File: src/rtl/spi_mem_arbiter_pkg.sv
// Shared definitions for the SPI/host DataMemory arbiter: FSM state
// encoding, requester port indices and the statistics counter helper.
package spi_mem_arbiter_pkg;

  typedef enum logic [1:0] {
    ST_IDLE     = 2'd0,
    ST_ISSUE    = 2'd1,
    ST_COMPLETE = 2'd2
  } arb_state_e;

  localparam logic PORT_SPI  = 1'b0;
  localparam logic PORT_HOST = 1'b1;

  // Wide enough for the largest legal MAX_WAIT (15).
  localparam int WAIT_W = 4;

  localparam logic [15:0] STAT_MAX = 16'hFFFF;

  // Saturating +1 for the 16-bit grant statistics.
  function automatic logic [15:0] sat_inc16(input logic [15:0] v);
    if (v == STAT_MAX) begin
      return v;
    end else begin
      return v + 16'd1;
    end
  endfunction

endpackage

File: src/rtl/spi_mem_arbiter_wait_counter.sv
// Bounded-wait counter for the host port: counts consecutive host losses,
// saturates at MAX_WAIT and reports saturation so the host is forced to win.
module arb_wait_counter
  import spi_mem_arbiter_pkg::*;
#(
  parameter int MAX_WAIT = 4
) (
  input  logic clk,
  input  logic reset,
  input  logic clr_i,
  input  logic inc_i,
  output logic sat_o
);

  localparam logic [WAIT_W-1:0] MAX_C = WAIT_W'(MAX_WAIT);

  logic [WAIT_W-1:0] cnt_q;
  logic [WAIT_W-1:0] cnt_d;

  // Next count: clear wins over increment; increment stops at MAX_WAIT.
  always_comb begin
    cnt_d = cnt_q;
    if (clr_i) begin
      cnt_d = {WAIT_W{1'b0}};
    end else if (inc_i && (cnt_q != MAX_C)) begin
      cnt_d = cnt_q + {{(WAIT_W-1){1'b0}}, 1'b1};
    end else begin
      cnt_d = cnt_q;
    end
  end

  // Count register with synchronous reset.
  always_ff @(posedge clk) begin
    if (reset) begin
      cnt_q <= {WAIT_W{1'b0}};
    end else begin
      cnt_q <= cnt_d;
    end
  end

  assign sat_o = (cnt_q == MAX_C);

endmodule

File: src/rtl/spi_mem_arbiter.sv
// Two-port arbiter in front of the single-port 128x8 DataMemory.
// Port 0 (SPI sequencer) has fixed priority; port 1 (host/debug) is
// guaranteed a grant after MAX_WAIT consecutive losses.
// Optional grant statistics are built only when ARB_STATS_EN is defined.
module spi_mem_arbiter
  import spi_mem_arbiter_pkg::*;
#(
  parameter int ADDR_W   = 7,
  parameter int DATA_W   = 8,
  parameter int MAX_WAIT = 4
) (
  input  logic              clk,
  input  logic              reset,
  input  logic              req0,
  input  logic              we0,
  input  logic [ADDR_W-1:0] addr0,
  input  logic [DATA_W-1:0] wdata0,
  output logic              ack0,
  input  logic              req1,
  input  logic              we1,
  input  logic [ADDR_W-1:0] addr1,
  input  logic [DATA_W-1:0] wdata1,
  output logic              ack1,
  output logic [DATA_W-1:0] rdata,
  output logic [ADDR_W-1:0] mem_addr,
  output logic              mem_we,
  output logic [DATA_W-1:0] mem_din,
  input  logic [DATA_W-1:0] mem_dout,
  output logic [15:0]       grant_cnt0,
  output logic [15:0]       grant_cnt1
);

  arb_state_e        state_q;
  logic              winner_q;
  logic              ack0_q;
  logic              ack1_q;
  logic              mem_we_q;
  logic [ADDR_W-1:0] mem_addr_q;
  logic [DATA_W-1:0] mem_din_q;
  logic [DATA_W-1:0] rdata_q;

  logic any_req_s;
  logic win1_s;
  logic grant_s;
  logic wait_sat_s;
  logic wait_inc_s;
  logic wait_clr_s;

  // Arbitration decision: host wins when alone or when its wait has saturated.
  always_comb begin
    any_req_s = req0 | req1;
    win1_s    = req1 & (~req0 | wait_sat_s);
    grant_s   = (state_q == ST_IDLE) & any_req_s;
  end

  assign wait_inc_s = grant_s & req1 & ~win1_s;
  assign wait_clr_s = grant_s & win1_s;

  arb_wait_counter #(
    .MAX_WAIT (MAX_WAIT)
  ) u_wait (
    .clk   (clk),
    .reset (reset),
    .clr_i (wait_clr_s),
    .inc_i (wait_inc_s),
    .sat_o (wait_sat_s)
  );

  // Access FSM: latch the winner in IDLE, drive memory in ISSUE, pulse ack.
  always_ff @(posedge clk) begin
    if (reset) begin
      state_q    <= ST_IDLE;
      winner_q   <= PORT_SPI;
      ack0_q     <= 1'b0;
      ack1_q     <= 1'b0;
      mem_we_q   <= 1'b0;
      mem_addr_q <= {ADDR_W{1'b0}};
      mem_din_q  <= {DATA_W{1'b0}};
      rdata_q    <= {DATA_W{1'b0}};
    end else begin
      case (state_q)
        ST_IDLE: begin
          if (any_req_s) begin
            winner_q   <= win1_s ? PORT_HOST : PORT_SPI;
            mem_addr_q <= win1_s ? addr1 : addr0;
            mem_we_q   <= win1_s ? we1 : we0;
            mem_din_q  <= win1_s ? wdata1 : wdata0;
            state_q    <= ST_ISSUE;
          end else begin
            state_q    <= ST_IDLE;
          end
        end
        ST_ISSUE: begin
          // A write commits on this edge; rdata keeps its value after writes.
          if (!mem_we_q) begin
            rdata_q <= mem_dout;
          end else begin
            rdata_q <= rdata_q;
          end
          mem_we_q <= 1'b0;
          ack0_q   <= (winner_q == PORT_SPI);
          ack1_q   <= (winner_q == PORT_HOST);
          state_q  <= ST_COMPLETE;
        end
        ST_COMPLETE: begin
          ack0_q  <= 1'b0;
          ack1_q  <= 1'b0;
          state_q <= ST_IDLE;
        end
        default: begin
          ack0_q   <= 1'b0;
          ack1_q   <= 1'b0;
          mem_we_q <= 1'b0;
          state_q  <= ST_IDLE;
        end
      endcase
    end
  end

  assign ack0     = ack0_q;
  assign ack1     = ack1_q;
  assign mem_we   = mem_we_q;
  assign mem_addr = mem_addr_q;
  assign mem_din  = mem_din_q;
  assign rdata    = rdata_q;

`ifdef ARB_STATS_EN
  logic [15:0] grant_cnt0_q;
  logic [15:0] grant_cnt1_q;

  // Saturating per-port grant counters, bumped on every IDLE grant.
  always_ff @(posedge clk) begin
    if (reset) begin
      grant_cnt0_q <= 16'd0;
      grant_cnt1_q <= 16'd0;
    end else if (grant_s) begin
      if (win1_s) begin
        grant_cnt1_q <= sat_inc16(grant_cnt1_q);
      end else begin
        grant_cnt0_q <= sat_inc16(grant_cnt0_q);
      end
    end else begin
      grant_cnt0_q <= grant_cnt0_q;
      grant_cnt1_q <= grant_cnt1_q;
    end
  end

  assign grant_cnt0 = grant_cnt0_q;
  assign grant_cnt1 = grant_cnt1_q;
`else
  assign grant_cnt0 = 16'd0;
  assign grant_cnt1 = 16'd0;
`endif

endmodule

File: config.mk
export PLATFORM = ihp-sg13g2
export DESIGN_NAME = spi_mem_arbiter
export DESIGN_NICKNAME = d
export VERILOG_FILES = /design/src/rtl/spi_mem_arbiter_pkg.sv /design/src/rtl/spi_mem_arbiter_wait_counter.sv /design/src/rtl/spi_mem_arbiter.sv
export SDC_FILE = /design/constraint.sdc
export NUM_CORES = 1
export LEC_CHECK = 0
export BUFFER_PORTS_ARGS = -buffer_cell sg13g2_buf_2
export CAP_MARGIN = 15
export CORE_MARGIN = 18
export CORE_UTILIZATION = 35
export CTS_BUF_LIST = sg13g2_buf_8 sg13g2_buf_16
export DETAILED_ROUTE_END_ITERATION = 12
export GPL_TIMING_DRIVEN = 0
export MAX_ROUTING_LAYER = Metal4
export PLACE_DENSITY = 0.69
export SYNTH_ARGS = -nofsm -noshare
export SYNTH_HDL_FRONTEND = slang
export SYNTH_SLANG_ARGS = --single-unit
File: constraint.sdc
create_clock -name clk -period 2.4 [get_ports clk]
set_clock_uncertainty 0.15 [all_clocks]
set_input_delay 0.48 -clock clk [delete_from_list [all_inputs] [get_ports clk]]
set_output_delay 0.48 -clock clk [all_outputs]
set_load 0.1 [all_outputs]
File: ihp-sg13g2_excerpts/config.mk
# From ihp-sg13g2/config.mk (excerpt)
# A value set with ?= is a default, which the design's own settings replace.
export DONT_USE_CELLS += \
sg13g2_lgcp_1 \
sg13g2_sighold \
sg13g2_slgcp_1 \
sg13g2_dfrbp_2
export IO_PLACER_V ?= Metal2
export IO_PLACER_H ?= Metal3
export CORE_MARGIN ?= 17.5
export PLACE_DENSITY ?= 0.65
export MIN_ROUTING_LAYER    ?= Metal2
export MAX_ROUTING_LAYER    ?= Metal5
File: ihp-sg13g2_excerpts/tech.lef
# From ihp-sg13g2/lef/sg13g2_tech.lef (excerpt)
LAYER Metal1
  TYPE ROUTING ;
  DIRECTION HORIZONTAL ;
  PITCH 0.42 ;
  WIDTH 0.16 ;
END Metal1
LAYER Metal2
  TYPE ROUTING ;
  DIRECTION VERTICAL ;
  PITCH 0.48 ;
  WIDTH 0.20 ;
END Metal2
LAYER Metal3
  TYPE ROUTING ;
  DIRECTION HORIZONTAL ;
  PITCH 0.42 ;
  WIDTH 0.20 ;
END Metal3
LAYER Metal4
  TYPE ROUTING ;
  DIRECTION VERTICAL ;
  PITCH 0.48 ;
  WIDTH 0.20 ;
END Metal4
LAYER Metal5
  TYPE ROUTING ;
  DIRECTION HORIZONTAL ;
  PITCH 0.42 ;
  WIDTH 0.20 ;
END Metal5
# From ihp-sg13g2/lef/sg13g2_stdcell.lef (excerpt)
SITE CoreSite
  CLASS CORE ;
  SIZE 0.48 BY 3.78 ;
END CoreSite
File: ihp-sg13g2_excerpts/setRC.tcl
# From ihp-sg13g2/setRC.tcl (excerpt)
# kohm/um and pF/um, for estimates until the routed wires are extracted.
set_layer_rc -layer Metal2 -resistance 2.53519E-03 -capacitance 1.69121E-04
set_layer_rc -layer Metal3 -resistance 1.54329E-03 -capacitance 1.82832E-04
set_layer_rc -layer Metal4 -resistance 6.31424E-04 -capacitance 1.66454E-04
set_layer_rc -layer Metal5 -resistance 6.84051E-04 -capacitance 8.57431E-05
set_wire_rc -signal -resistance 2.07259E-03 -capacitance 1.73072E-04
set_wire_rc -clock -resistance 2.48603E-03 -capacitance 1.44812E-04
File: ihp-sg13g2_excerpts/cells.lib
/* Excerpt of the cell library that the flow read, with its values unchanged. Cells: for some kinds
   of gate, the type with the most instances after synthesis (run 1). It also covers part of the
   worst setup path after synthesis (run 1). Some of that path's arcs have their delay table, with
   only the index points near the path's slews and loads. Other cells, attributes and tables are
   omitted. */
/* ihp-sg13g2/lib/sg13g2_stdcell_typ_1p20V_25C.lib */
library (sg13g2_stdcell_typ_1p20V_25C) {
  delay_model : table_lookup;
  capacitive_load_unit (1,pf);
  leakage_power_unit : "1pW";
  time_unit : "1ns";
  voltage_unit : "1V";
  input_threshold_pct_fall : 50;
  input_threshold_pct_rise : 50;
  nom_temperature : 25;
  nom_voltage : 1.2;
  output_threshold_pct_fall : 50;
  output_threshold_pct_rise : 50;
  slew_lower_threshold_pct_fall : 20;
  slew_lower_threshold_pct_rise : 20;
  slew_upper_threshold_pct_fall : 80;
  slew_upper_threshold_pct_rise : 80;
  operating_conditions (sg13g2_stdcell_typ_1p20V_25C) {
    process : 1;
    temperature : 25;
    voltage : 1.2;
  }
  lu_table_template (TIMING_DELAY_7x7ds1) {
    variable_1 : input_net_transition;
    variable_2 : total_output_net_capacitance;
  }
  cell (sg13g2_a21oi_1) {
    area : 9.072;
    cell_leakage_power : 114.477;
    pin (Y) {
      direction : "output";
      function : "!((A1*A2)+B1)";
    }
    pin (A1) {
      direction : "input";
      capacitance : 0.00301392;
    }
    pin (A2) {
      direction : "input";
      capacitance : 0.00304949;
    }
    pin (B1) {
      direction : "input";
      capacitance : 0.00287829;
    }
  }
  cell (sg13g2_buf_1) {
    area : 7.2576;
    cell_leakage_power : 110.317;
    pin (X) {
      direction : "output";
      function : "A";
    }
    pin (A) {
      direction : "input";
      capacitance : 0.00226339;
    }
  }
  cell (sg13g2_buf_8) {
    area : 23.5872;
    pin (X) {
      direction : "output";
      function : "A";
      timing () {
        related_pin : "A";
        timing_sense : positive_unate;
        timing_type : combinational;
        cell_rise (TIMING_DELAY_7x7ds1) {
          index_1 ("0.0186, 0.0966");
          index_2 ("0.001, 0.1872");
          values ( \
            "0.0558704, 0.128711", \
            "0.0936785, 0.167695" \
          );
        }
        cell_fall (TIMING_DELAY_7x7ds1) {
          index_1 ("0.0186, 0.0966");
          index_2 ("0.001, 0.1872, 0.312");
          values ( \
            "0.0630408, 0.128584, 0.164302", \
            "0.100198, 0.166951, 0.202729" \
          );
        }
      }
    }
    pin (A) {
      direction : "input";
      capacitance : 0.00856578;
    }
  }
  cell (sg13g2_dfrbpq_1) {
    area : 48.9888;
    cell_leakage_power : 510.516;
    pin (Q) {
      direction : "output";
      function : "IQ";
    }
    pin (CLK) {
      direction : "input";
      capacitance : 0.00276968;
    }
    pin (D) {
      direction : "input";
      capacitance : 0.00141962;
    }
    pin (RESET_B) {
      direction : "input";
      capacitance : 0.00508666;
    }
    ff (IQ,IQN) {
      clear : "RESET_B'";
      clocked_on : "CLK";
      next_state : "D";
    }
  }
  cell (sg13g2_nand2_2) {
    area : 10.8864;
    pin (Y) {
      direction : "output";
      function : "!(A*B)";
      timing () {
        related_pin : "A";
        timing_sense : negative_unate;
        timing_type : combinational;
        cell_fall (TIMING_DELAY_7x7ds1) {
          index_1 ("0.0186, 0.0966, 0.174");
          index_2 ("0.001, 0.0468");
          values ( \
            "0.027759, 0.128487", \
            "0.0486642, 0.169885", \
            "0.0604594, 0.205843" \
          );
        }
      }
    }
    pin (A) {
      direction : "input";
      capacitance : 0.00559162;
    }
    pin (B) {
      direction : "input";
      capacitance : 0.00571313;
    }
  }
  cell (sg13g2_nor3_1) {
    area : 9.072;
    pin (Y) {
      direction : "output";
      function : "!(A+B+C)";
      timing () {
        related_pin : "B";
        timing_sense : negative_unate;
        timing_type : combinational;
        cell_fall (TIMING_DELAY_7x7ds1) {
          index_1 ("0.0186, 0.0966");
          index_2 ("0.001, 0.0234");
          values ( \
            "0.0273602, 0.0768107", \
            "0.0555303, 0.123415" \
          );
        }
      }
    }
    pin (A) {
      direction : "input";
      capacitance : 0.00301098;
    }
    pin (B) {
      direction : "input";
      capacitance : 0.00302226;
    }
    pin (C) {
      direction : "input";
      capacitance : 0.00289876;
    }
  }
  cell (sg13g2_nor4_2) {
    area : 21.7728;
    pin (Y) {
      direction : "output";
      function : "!(A+B+C+D)";
      timing () {
        related_pin : "C";
        timing_sense : negative_unate;
        timing_type : combinational;
        cell_rise (TIMING_DELAY_7x7ds1) {
          index_1 ("0.0186, 0.0966");
          index_2 ("0.001, 0.0468");
          values ( \
            "0.0914896, 0.366506", \
            "0.115165, 0.392629" \
          );
        }
      }
    }
    pin (A) {
      direction : "input";
      capacitance : 0.00575888;
    }
    pin (B) {
      direction : "input";
      capacitance : 0.00571716;
    }
    pin (C) {
      direction : "input";
      capacitance : 0.00567206;
    }
    pin (D) {
      direction : "input";
      capacitance : 0.00553397;
    }
  }
  cell (sg13g2_or2_2) {
    area : 10.8864;
    pin (X) {
      direction : "output";
      function : "(A+B)";
      timing () {
        related_pin : "A";
        timing_sense : positive_unate;
        timing_type : combinational;
        cell_rise (TIMING_DELAY_7x7ds1) {
          index_1 ("0.0186, 0.0966");
          index_2 ("0.001, 0.0468, 0.078");
          values ( \
            "0.0665774, 0.138187, 0.181841", \
            "0.108122, 0.1805, 0.224137" \
          );
        }
      }
    }
    pin (A) {
      direction : "input";
      capacitance : 0.00245609;
    }
    pin (B) {
      direction : "input";
      capacitance : 0.00228363;
    }
  }
}
* Word-level counts from Yosys, hierarchy flattened *
Cells that the tools add are included.

storage, ports and cells
  logic and storage cells = 43
  output and inout bits = 58
  register bits after elaboration = 33

operators by class
  reduce and logical (&&, ||, !) cells = 6
  bitwise operators = 12
  equal/unequal tests = 5
  add/subtract/negate cells = 1
  muxes and demuxes = 10

operators by type and width
  cell                                                    number
  2-to-1 mux 8 bit                                        1
  2-to-1 mux 7 bit                                        1
  one-hot mux 1 bit (2 select lines)                      3
  AND reduction 2 bit                                     3
  AND 1 bit                                               5
  inverter 1 bit                                          5
  adder 4 x 1 -> 4 bit (second input constant)            1
  == test 4 x 3 -> 1 bit (second input constant)          1
  2-to-1 mux 1 bit                                        4
  inequality test 4 x 3 -> 1 bit (second input constant)  1
  one-hot mux 2 bit (2 select lines)                      1
  == test 2 x 1 -> 1 bit (second input constant)          1
  == test 2 bit (second input constant)                   1
  zero test 2 bit                                         1
  inequality test 2 bit (second input constant)           1
  bitwise OR 1 bit                                        2
  OR reduction 2 bit                                      1
  logical AND 1 bit                                       1

* Longest topological paths before layout *
Gate-level depths: netlist (run 1).

  depth in word-level cells = 6
  depth in mapped cells = 6
  gate-level depth less buffers = 4

* Hierarchy *
A second synthesis (run 1) with hierarchy kept.

second synthesis, totals
  cells, all modules = 213
  area total of the unflattened synthesis = 3340.3 um^2

by module, submodules not included
  module            cells each  area each (um^2)  sequential area each (um^2)  instances
  spi_mem_arbiter   195         2979.2            1420.7                       1
  arb_wait_counter  18          361.1             196.0                        1

* Worst setup path after synthesis (run 1) *
No wires, ideal clock.

  path kind = input to register
  from = input req0
  to = register mem_addr_q[0], in the netlist mem_addr[0]
  setup slack = 1.127 ns
  buffers on the path = 2
  arrival = 1.001 ns
  data required time = 2.128 ns
  cell stages on the path = 6
  library setup time = 0.122 ns
  cell sequence = or2_2 > buf_8 > nand2_2 > buf_8 > nor4_2 > nor3_1

between the ends
  word-level cells in the longest chain between the ends = 4
  elaborated cells on any way between the ends = 6
  classes of those cells = mux (1); bitwise (4); reduce/logical (1)

ends and longest elaborated chain
  element               RTL line               text
  from (decl)           spi_mem_arbiter.sv:14  input logic req0,
  inverter 1 bit        spi_mem_arbiter.sv:52  win1_s = req1 & (~req0 | wait_sat_s);
  bitwise OR 1 bit      spi_mem_arbiter.sv:52
  AND 1 bit             spi_mem_arbiter.sv:52
  2-to-1 mux 7 bit      spi_mem_arbiter.sv:85  mem_addr_q <= win1_s ? addr1 : addr0;
  to (signal assigned)  spi_mem_arbiter.sv:77  mem_addr_q <= {ADDR_W{1'b0}};
  to (signal assigned)  spi_mem_arbiter.sv:85
  to (decl)             spi_mem_arbiter.sv:38  logic [ADDR_W-1:0] mem_addr_q;

Parallel ways exist; a longest one is shown, timed or not.
A chain may end at the register's enable or synchronous reset.

* Final worst setup path (run 1) *
  from = input req0
  to = register mem_din_q[7], in the netlist mem_din[7]

between the ends
  word-level cells in the longest chain between the ends = 4
  elaborated cells on any way between the ends = 6
  classes of those cells = mux (1); bitwise (4); reduce/logical (1)

ends and longest elaborated chain
  element               RTL line               text
  inverter 1 bit        spi_mem_arbiter.sv:52
  bitwise OR 1 bit      spi_mem_arbiter.sv:52
  AND 1 bit             spi_mem_arbiter.sv:52
  2-to-1 mux 8 bit      spi_mem_arbiter.sv:87  mem_din_q <= win1_s ? wdata1 : wdata0;
  to (signal assigned)  spi_mem_arbiter.sv:78  mem_din_q <= {DATA_W{1'b0}};
  to (signal assigned)  spi_mem_arbiter.sv:87
  to (decl)             spi_mem_arbiter.sv:39  logic [DATA_W-1:0] mem_din_q;

Parallel ways exist; a longest one is shown, timed or not.

* The excerpt's cells in the synthesized netlist (run 1) *
instances and area
  cell                           number  area of all instances (um^2)
  buf_1                          36      261.3
  dfrbpq_1                       33      1616.6
  a21oi_1                        29      263.1
  nor3_1                         18      163.3
  nor4_2                         9       196.0
  buf_8                          8       188.7
  nand2_2                        1       10.9
  or2_2                          1       10.9
  types not in the excerpt (22)  101     959.8
  total                          236     3670.5

* Cell delays on the worst setup path before layout (run 1) *
No wires, ideal clock.

start of the path
  path kind = input to register
  input arrival = 0.4800 ns

arc by arc
  cell     pins    edges         slew at the input (ns)  load capacitance (pF)  cell delay (ns)
  or2_2    A to X  rise to rise  0.0000                  0.0112                 0.0727
  buf_8    A to X  rise to rise  0.0363                  0.0320                 0.0766
  nand2_2  A to Y  rise to fall  0.0301                  0.0262                 0.0879
  buf_8    A to X  fall to fall  0.0940                  0.0538                 0.1179
  nor4_2   C to Y  fall to rise  0.0376                  0.0030                 0.1094
  nor3_1   B to Y  rise to fall  0.0950                  0.0014                 0.0562

end of the path
  arrival = 1.0006 ns
  data required time = 2.1277 ns
  setup slack = 1.1271 ns

==> results of run 1 <==
[power by group]
| group | internal [W] | total [W] | switching, W |
|---|---|---|---|
| logic | 0.000108 | 0.000446 | 0.000338 |
| registers | 0.000799 | 0.000816 | 0.0000167 |
| clock network | 0.000284 | 0.000452 | 0.000168 |
[worst register-to-register path, stage by stage (launching register included)]
cell,delay (ns)
dfrbpq_1,0.24
nor2_2,0.16
nand2_2,0.17
buf_8,0.12
buf_1,0.19
nor4_2,0.17
nor3_1,0.07
[through the flow]
step / power [W] / area (sq um) / util (%) / worst slack [ns]
after floorplan: 0.00117 / 4130 / - / 1.13
after global placement: 0.00125 / 4740 / 47.4 / 0.930
after detailed placement: 0.00126 / 4850 / 48.5 / 0.504
after CTS: 0.00172 / 5100 / 51.0 / 0.693
after global routing: 0.00178 / 5100 / 51.0 / 0.600
final: 0.00171 / 5100 / 51.0 / 0.678
[synth_stat cells]
cell type,count
a21o_1,1
a21oi_1,29
a22oi_1,1
and2_1,4
and3_1,1
and4_1,2
buf_1,36
buf_2,5
buf_4,1
buf_8,8
dfrbpq_1,33
inv_1,6
nand2_1,20
nand2_2,1
nand2b_1,1
nand3_1,3
nand3b_1,16
nand4_1,3
nor2_1,5
nor2_2,1
nor2b_1,1
nor3_1,18
nor3_2,1
nor4_1,7
nor4_2,9
o21ai_1,19
or2_2,1
or3_1,1
tiehi,1
tielo,1
[cell type report]
cell class                      instances  area, sq um  area share [%]
Clock inverter                          7         38.1           0.747
Inverter                                6         32.7           0.640
Multi-Input combinational cell        145         1500            29.3
Timing Repair Buffer                   83          726            14.2
Buffer                                 50          510            9.99
Tie cell                               65          472            9.24
Sequential cell                        33         1620            31.7
Clock buffer                            9          212            4.16
[cells by family after synthesis]
kind of cell,count (synthesis),share of synthesized area [%]
AOI/OAI and AO/OA,50,12.5
buffers and inverters,56,14.8
DFF,33,44.0
other,2,0.395
and+or+nand+nor,95,28.3
[how the worst max path moves through the flow]
stage | startpoint | end | slack (ns) | cells after the start
4_1_cts | req0 | mem_din[7] | 0.69 | 9
2_1_floorplan | req0 | mem_addr[0] | 1.13 | 6
6_report | req0 | mem_din[7] | 0.68 | 9
3_3_place_gp | req1 | mem_addr[2] | 0.93 | 5
5_1_grt | req0 | mem_din[7] | 0.60 | 9
3_5_place_dp | req0 | mem_din[7] | 0.50 | 9
[state kept, by name (all words and copies together) (netlist names)]
register / count
mem_din: 8
ack1: 1
winner_q: 1
u_wait.cnt_q: 4
ack0: 1
state_q: 2
mem_addr: 7
rdata: 8
mem_we: 1
[routing by layer]
| metal | vias up | global-route usage, % | share of wire, % |
|---|---|---|---|
| Metal5 | - | - | 0 |
| Metal4 | 0 | 0 | 1.4 |
| Metal3 | 25 | 11.2 | 46 |
| Metal2 | 884 | 16.9 | 52 |
| Metal1 | 1081 | - | - |
==> results.md, run 1 <==
* Status: finished, final reports clean
* RR Startpoint: state_q[1]
* Avg Vias per Cell at around 5
* CP Launch Type: input port
* # Taps at 0
* CP Max Fanout at 8
* Setup TNS at 0 ns
* CTS tree: built
* Worst Reg2Reg Path Length in Cells at 6
* Power density over the cells at 336 mW/mm^2
* Sink Count at 33
* Initial Util at 36.7%
* Period utilization at 71.7%
* First-pass GRT wire length at 14.3 mm
* Die W at 138 um
* Area grow syn2layout at 39.1%
* Clock insertion delay at the later pin of the skew report at 0.17 ns
* Synthesized area at 0.00367 sq mm
* Max_cap viols at 0
* Layout Nets at 437
* Hold WC Path Type: reg -> reg
* Core region area at 0.0100 sq mm
* Final Setup Violations at 0
* Post-route minimum period at 1.72 ns
* RSZ-0062 raised after global routing: false
* Via count at 1990
* Share of cells above drive strength 1 at about a quarter
* Reg-to-reg setup timing slack at 1.00 ns
* Critical-path cell list: buf_2, or2_2, buf_8, buf_1, nand2_2, buf_8, buf_1, nor4_2, nor3_1
* Critical Path RT at ~2.3 ns
* WL Metal2 at 4.84 mm
* Final Hold Vio Count at 0
* Detailed Routing Iterations Pass 1 at 4
* Commonest non-fill, non-tap cell in the layout: buf_2
* Metal3 Wirelength at 4.27 mm
* Hold_ws at 0.144 ns
* Ys Warns at 1
* Most frequent cells in the layout: buf_2, buf_1, dfrbpq_1, tiehi, tielo
* Synth top area share at 44.0%
* Hold-critical path depth at 2
* Routed length on Metal4 at between 100 and 150 um
* Die Height at 138 um
* Post-Route WL at 9.24 mm
* FILL cells at 617
* Clock transition at path regs at 0.03 ns
* Seq/Total Area, Yosys at 44.0%
* # resized after CTS at 0
* GPL Wtd Cong at 0.693
* Critical Path Max Stage Delay at 0.22 ns
* CP endpoint kind: flip-flop
* Post-CTS setup buffers at 0
* Largest net degree at the start of global routing at 9
* Cells after DPL at 382
* WL/cell at 23.2 um
* FF+latch count, synth at 33
* Max-fanout violation count at 0
* Clock root buffer: buf_8
* IO Pins at 102
* Synth area leaders: dfrbpq_1, a21oi_1, buf_1
* Vias in the first global route at 2182
* Initial antenna violation count at 0
* Crit-path slowest cell: buf_1
* Port buffer count at 68
* Die area at 0.0192 sq mm
* CP Buf/Inv Count at 5
* Crit Reg-Reg Endpoint: mem_addr[0]
* Total GRT Usage at 9.56%
* CP Class: in -> reg
* 1st-iter DRT viols at 122
* CP delay by family, top: buffers and inverters
* Ant diodes at 0
* HP Start: rdata[7]
* Post-route DRC at 0
* Slew HR at about nine tenths
* Clock Tree Buf Depth at 2
* Synth cell types at 30
* GRT overflow at 0
* Biggest area consumer among synthesized cells: dfrbpq_1
* Worst VDD drop at 3.53 mV
* Hold EP: rdata[7]
* Final count of pins violating max slew at 0
* Critical path arrival at 1.60 ns
* CTS Buf Count at 9
* Fmax at ~580 MHz
* Row count at 26
* Slew @ Worst Pin at 0.259 ns
* Post-route ant nets at 0
* H-Tree Depth at 3
* Post-cts hold buffer count at 0
* Hpwl dp at 7.63 mm
* Post-Layout Cell Count at slightly below 400
* P_leak at roughly 330 nW
* Syn_area_per_cell at 15.6 sq um
* Gate Count Post-Synth at around 240
Note: power is estimated with default switching activity, not from simulation.
==> inputs of run 2 (changes only) <==
Settings changed: PLACE_DENSITY 0.69 to 0.72.
Clock period 2.4 ns to 1.45 ns, I/O delays scaled along.
==> results.md, run 2 (synthesis results as in run 1) <==
* Min setup slack post-route at 0.0669 ns (-0.611 ns)
* CP endpoint kind: flip-flop
* Critical path arrival at 1.29 ns (-0.31 ns)
* Reg-to-reg setup timing slack at 0.13 ns (-0.87 ns)
* CP Max Fanout at 8 (unchanged)
* Total GRT Usage at 9.47% (-0.087 points)
* GPL Wtd Cong at 0.661 (-4.7%)
* Hpwl dp at 7.66 mm (+0.35%)
* WL/cell at 23.1 um (-0.43%)
* DP Area at 0.00485 sq mm (unchanged)
* Critical path startpoint: req0
* Post-route minimum period at 1.38 ns
* Slew @ Worst Pin at 0.258 ns (-0.000975 ns)
* Die Height at 138 um (unchanged)
* CTS tree: built
* Final Setup Violations at 0 (unchanged)
* CP Class: in -> reg
* CTS Buf Count at 9 (unchanged)
* Post-route cell area at 0.00513 sq mm (+0.46%)
* Die W at 138 um (unchanged)
* Final count of pins violating max slew at 0 (unchanged)
* Power density over the cells at 554 mW/mm^2 (+65%)
* P_leak at 325 nW (-1.4%)
* Crit Reg-Reg Endpoint: u_wait.cnt_q[1]
* # Taps at 0 (unchanged)
* Switching Share at 30.5% (about the same)
* Clock power frac at 26.3% (about the same)
* IO Pins at 102 (unchanged)
* 1st-iter DRT viols at 135 (+11%)
* Initial Util at 36.7% (unchanged)
* Fmax at between 700 and 800 MHz
* Detailed Routing Iterations Pass 1 at 4 (unchanged)
* Sequential share of power at 47.5% (about the same)
* Clock root buffer: buf_8
* FILL cells at 622 (+0.81%)
* Critical Path RT at 1.35 ns (-0.92 ns)
* Worst setup path endpoint: mem_din[6]
* Max_cap viols at 0 (unchanged)
* GRT overflow at 0 (unchanged)
* Post-route DRC at 0 (unchanged)
* Worst VDD drop at 4.05 mV (+15%)
* Post-Route WL at 9.27 mm (+0.32%)
* Commonest non-fill, non-tap cell in the layout: buf_2
* Hold_ws at 0.125 ns (-0.0191 ns)
* Status: finished, final reports clean
* Area grow syn2layout at 39.7%
* Worst Reg2Reg Path Length in Cells at 6 (unchanged)
* Max-fanout violation count at 0 (unchanged)
* Die area at 0.0192 sq mm (unchanged)
* Core region area at 0.0100 sq mm (unchanged)
* Via count at 1978 (-0.60%)
* Period utilization at 95.4%
* Combinational group share of total power at 26.1% (about the same)
* Sink Count at 33 (unchanged)
* Ant diodes at 0 (unchanged)
* Initial antenna violation count at 0 (unchanged)
* Largest net degree at the start of global routing at 9 (unchanged)
* Critical Path Max Stage Delay at 0.18 ns (-0.04 ns)
* Net Sw Power at 0.000865 W (+66%)
* Clock transition at path regs at 0.03 ns (about the same)
* RR Startpoint: state_q[1]
* Setup TNS at 0 ns (unchanged)
* Vias in the first global route at 2090 (-4.2%)
* First-pass GRT wire length at 14.1 mm (-1.3%)
* Final Hold Vio Count at 0 (unchanged)
* Place WS at -0.248 ns (-0.751 ns)
* RSZ-0062 raised after global routing: false
* Cell internal pwr at 0.00198 W (+66%)
* Crit-path slowest cell: buf_1
* Avg Vias per Cell at 4.93 (-1.3%)
* Share of cells above drive strength 1 at 26.2% (+0.054 points)
* Critical-path cell list: buf_2, or2_2, buf_8, buf_1, buf_2, buf_1, nand3b_1, a21oi_1, nor3_1
* Port buffer count at 68 (unchanged)
* Post-route ant nets at 0 (unchanged)
* H-Tree Depth at 3 (unchanged)
* Slew HR at 89.7% (about the same)
* Clock insertion delay at the later pin of the skew report at 0.17 ns (about the same)
* Most frequent cells in the layout: buf_2, buf_1, dfrbpq_1, tiehi, tielo
* Post-cts hold buffer count at 0 (unchanged)
* Layout Nets at 440 (+0.69%)
* Hold WC Path Type: in -> reg
* Clock Tree Buf Depth at 2 (unchanged)
* CP Launch Type: input port
* Row count at 26 (unchanged)
[run 2: cell count changes in the layout (fill, tap and decap cells not counted), sizes merged]
cell	before	now
buf	142	145
[run 2: critical path, delay by kind of cell]
family,cells,cell delay [ns]
and+or+nand+nor,3,0.26
buffers and inverters,5,0.63
AOI/OAI and AO/OA,1,0.09
[run 2: how the worst min path moves through the flow]
stage                     from               to  slack (ns)  depth (start not counted)
6_report                 reset  u_wait.cnt_q[0]        0.12                          2
4_1_cts                  reset  u_wait.cnt_q[0]        0.12                          2
3_5_place_dp          rdata[7]         rdata[7]        0.14                          2
5_1_grt                  reset  u_wait.cnt_q[0]        0.12                          2
3_3_place_gp          rdata[4]         rdata[4]        0.14                          2
2_1_floorplan  u_wait.cnt_q[3]  u_wait.cnt_q[3]        0.13                          2
[run 2: metrics by stage]
step	utilization (%)	cells	power [W]
after floorplan	-	299	0.00194
after global placement	47.4	367	0.00207
after CTS	51.1	398	0.00285
final	51.3	401	0.00284
after detailed placement	48.5	382	0.00209
after global routing	51.3	401	0.00294
[run 2: what timing repair did]
| item | in CTS | in global routing |
|---|---|---|
| endpoints found under the setup margin | 8 | 10 |
| pin swaps | 1 | 2 |
| resized for setup | 1 | 0 |
| setup buffers | 0 | 3 |
[run 2: final cells by class]
class / instances / area (sq um) / share of cell area [%]
buffer: 50 / 510 / 9.94
inverter: 6 / 32.7 / 0.637
tie: 65 / 472 / 9.20
timing repair buffer: 86 / 749 / 14.6
sequential: 33 / 1620 / 31.5
clock inverter: 7 / 38.1 / 0.743
multi-input combinational: 145 / 1500 / 29.2
clock buffer: 9 / 212 / 4.14
[run 2: metal layers]
metal,wire length (um),global-route usage (%),part of all wire [%]
Metal3,4210,11.0,45
Metal2,4800,16.7,52
Metal5,0,-,0
Metal4,254,0.170,2.7
[run 2: power by group through the flow]
| stage | combinational, W | sequential, W | clock (W) |
|---|---|---|---|
| 2_1_floorplan | 0.000365 | 0.00157 | 0 |
| 3_3_place_gp | 0.000712 | 0.00136 | 0 |
| 3_5_place_dp | 0.000732 | 0.00136 | 0 |
| 4_1_cts | 0.000734 | 0.00135 | 0.000761 |
| 5_1_grt | 0.000785 | 0.00136 | 0.000800 |
| 6_report | 0.000742 | 0.00135 | 0.000748 |
==> inputs of run 3 (changes only) <==
Settings changed: PLACE_DENSITY 0.72 to 0.69.
Clock period 1.45 ns to 1.4 ns, I/O delays scaled along.
==> results.md, run 3 (synthesis results as in run 1) <==
* Post-route minimum period at between 1 and 1.5 ns
* Slew HR at 89.8% (+0.12 points)
* Critical Path RT at 1.27 ns (-0.08 ns)
* Clock insertion delay at the later pin of the skew report at 0.17 ns (about the same)
* GRT overflow at 0 (unchanged)
* Port buffer count at 68 (unchanged)
* Clock Tree Buf Depth at 2 (unchanged)
* H-Tree Depth at 3 (unchanged)
* Clock transition at path regs at 0.03 ns (about the same)
* Max-fanout violation count at 0 (unchanged)
* Final count of pins violating max slew at 0 (unchanged)
* Vias in the first global route at 2182 (+4.4%)
* # Taps at 0 (unchanged)
* Detailed Routing Iterations Pass 1 at 4 (unchanged)
* Sink Count at 33 (unchanged)
* Crit-path slowest cell: or2_2
* Largest net degree at the start of global routing at 9 (unchanged)
* Ant diodes at 0 (unchanged)
* Final Hold Vio Count at 0 (unchanged)
* P_leak at 327 nW (+0.73%)
* 1st-iter DRT viols at 132 (-2.2%)
* Clock root buffer: buf_8
* Critical Path Max Stage Delay at 0.15 ns (-0.03 ns)
* Via count at 1974 (-0.20%)
* Commonest non-fill, non-tap cell in the layout: buf_2
* Most frequent cells in the layout: buf_2, buf_1, dfrbpq_1, tiehi, tielo
* Layout Nets at 440 (unchanged)
* WL/cell at 23.1 um (about the same)
* Post-cts hold buffer count at 0 (unchanged)
* Critical-path cell list: buf_2, or2_2, buf_8, buf_2, nand2_2, buf_8, buf_2, nor4_2, nor3_1
* Total power at 0.00295 W (+3.7%)
* CP Class: in -> reg
* Post-route DRC at 0 (unchanged)
* CP Max Fanout at 8 (unchanged)
* CTS Buf Count at 9 (unchanged)
* Share of cells above drive strength 1 at 27.7% (+1.5 points)
* IO Pins at 102 (unchanged)
* Avg Vias per Cell at 4.92 (-0.20%)
* GPL Wtd Cong at 0.693 (+4.9%)
* Most used cell, CP: buf_2
* CP endpoint kind: flip-flop
* Post-Route WL at 9.27 mm (about the same)
* Critical path arrival at 1.19 ns (-0.10 ns)
* Period utilization at 93.7%
* Die area at 0.0192 sq mm (unchanged)
* FILL cells at 619 (-0.48%)
* Die W at 138 um (unchanged)
* Die Height at 138 um (unchanged)
* CTS tree: built
* Power density over the cells at 573 mW/mm^2 (+3.5%)
* Total GRT Usage at 9.56% (+0.095 points)
* RSZ-0062 raised after global routing: false
* CP Launch Type: input port
* Final Util at 51.4% (+0.11 points)
* Core region area at 0.0100 sq mm (unchanged)
* Area grow syn2layout at 40.0%
* Multi-input logic area at 0.00150 sq mm (+0.12%)
* Reg area at 0.00162 sq mm (unchanged)
* Final Setup Violations at 0 (unchanged)
* Hpwl dp at 7.63 mm (-0.35%)
* Worst VDD drop at 6.08 mV (+50%)
* Max_cap viols at 0 (unchanged)
* Initial antenna violation count at 0 (unchanged)
* Slew @ Worst Pin at 0.255 ns (-0.00292 ns)
* Post-route ant nets at 0 (unchanged)
* Status: finished, final reports clean
* Fmax at 762 MHz
* Initial Util at 36.7% (unchanged)
* First-pass GRT wire length at 14.3 mm (+1.3%)
* Row count at 26 (unchanged)
* Hold WC Path Type: in -> reg
## run 3: worst max-delay path, delay by kind of cell
kind	cells	cell delay, ns
and+or+nand+nor	4	0.42
buffers and inverters	5	0.49
## run 3: timing repair
action	CTS	global route
cloned	0	0
pin swaps	1	1
endpoints found under the hold margin	0	0
gates resized for setup	1	6
setup buffers	1	2
endpoints found under the setup margin	8	14
## run 3: final timing paths
check | start | end | slack [ns] | cells past startpoint
setup reg to reg | state_q[1] | mem_din[7] | 0.10 | 7
hold reg to reg | rdata[7] | rdata[7] | 0.14 | 2
hold / removal | reset | u_wait.cnt_q[0] | 0.12 | 2
setup / recovery | req0 | mem_din[7] | 0.09 | 9
## run 3: metrics by stage
| stage | instance area [sq um] | hold slack (ns) | instances | TNS (ns) | setup slack (ns) |
|---|---|---|---|---|---|
| floorplan | 4130 | 0.133 | 299 | 0 | 0.185 |
| global placement | 4740 | 0.136 | 367 | 0 | 0.130 |
| detailed placement | 4850 | 0.140 | 382 | -2.35 | -0.296 |
| CTS | 5110 | 0.112 | 399 | 0 | 0.0171 |
| global route | 5140 | 0.115 | 401 | 0 | 0.0211 |
| finish | 5140 | 0.121 | 401 | 0 | 0.0877 |
## run 3: metal layers
layer	GRT usage [%]	vias up	wire length, um
Metal3	11.2	17	4300
Metal4	0	0	102
Metal2	17.0	872	4870
Metal5	-	-	0
Metal1	-	1085	-
## run 3: where the power goes
part / total [W] / switching, W / internal [W]
Sequential: 0.00140 / 0.0000286 / 0.00137
Clock: 0.000775 / 0.000288 / 0.000486
Combinational: 0.000773 / 0.000580 / 0.000193
Total: 0.00295 / 0.000897 / 0.00205
## run 3: final cells by class
cell class	instances	area share, %
multi-input combinational	145	29.2
timing repair buffer	86	14.8
clock inverter	7	0.742
tie	65	9.18
sequential	33	31.5
buffer	50	9.92
clock buffer	9	4.13
inverter	6	0.636
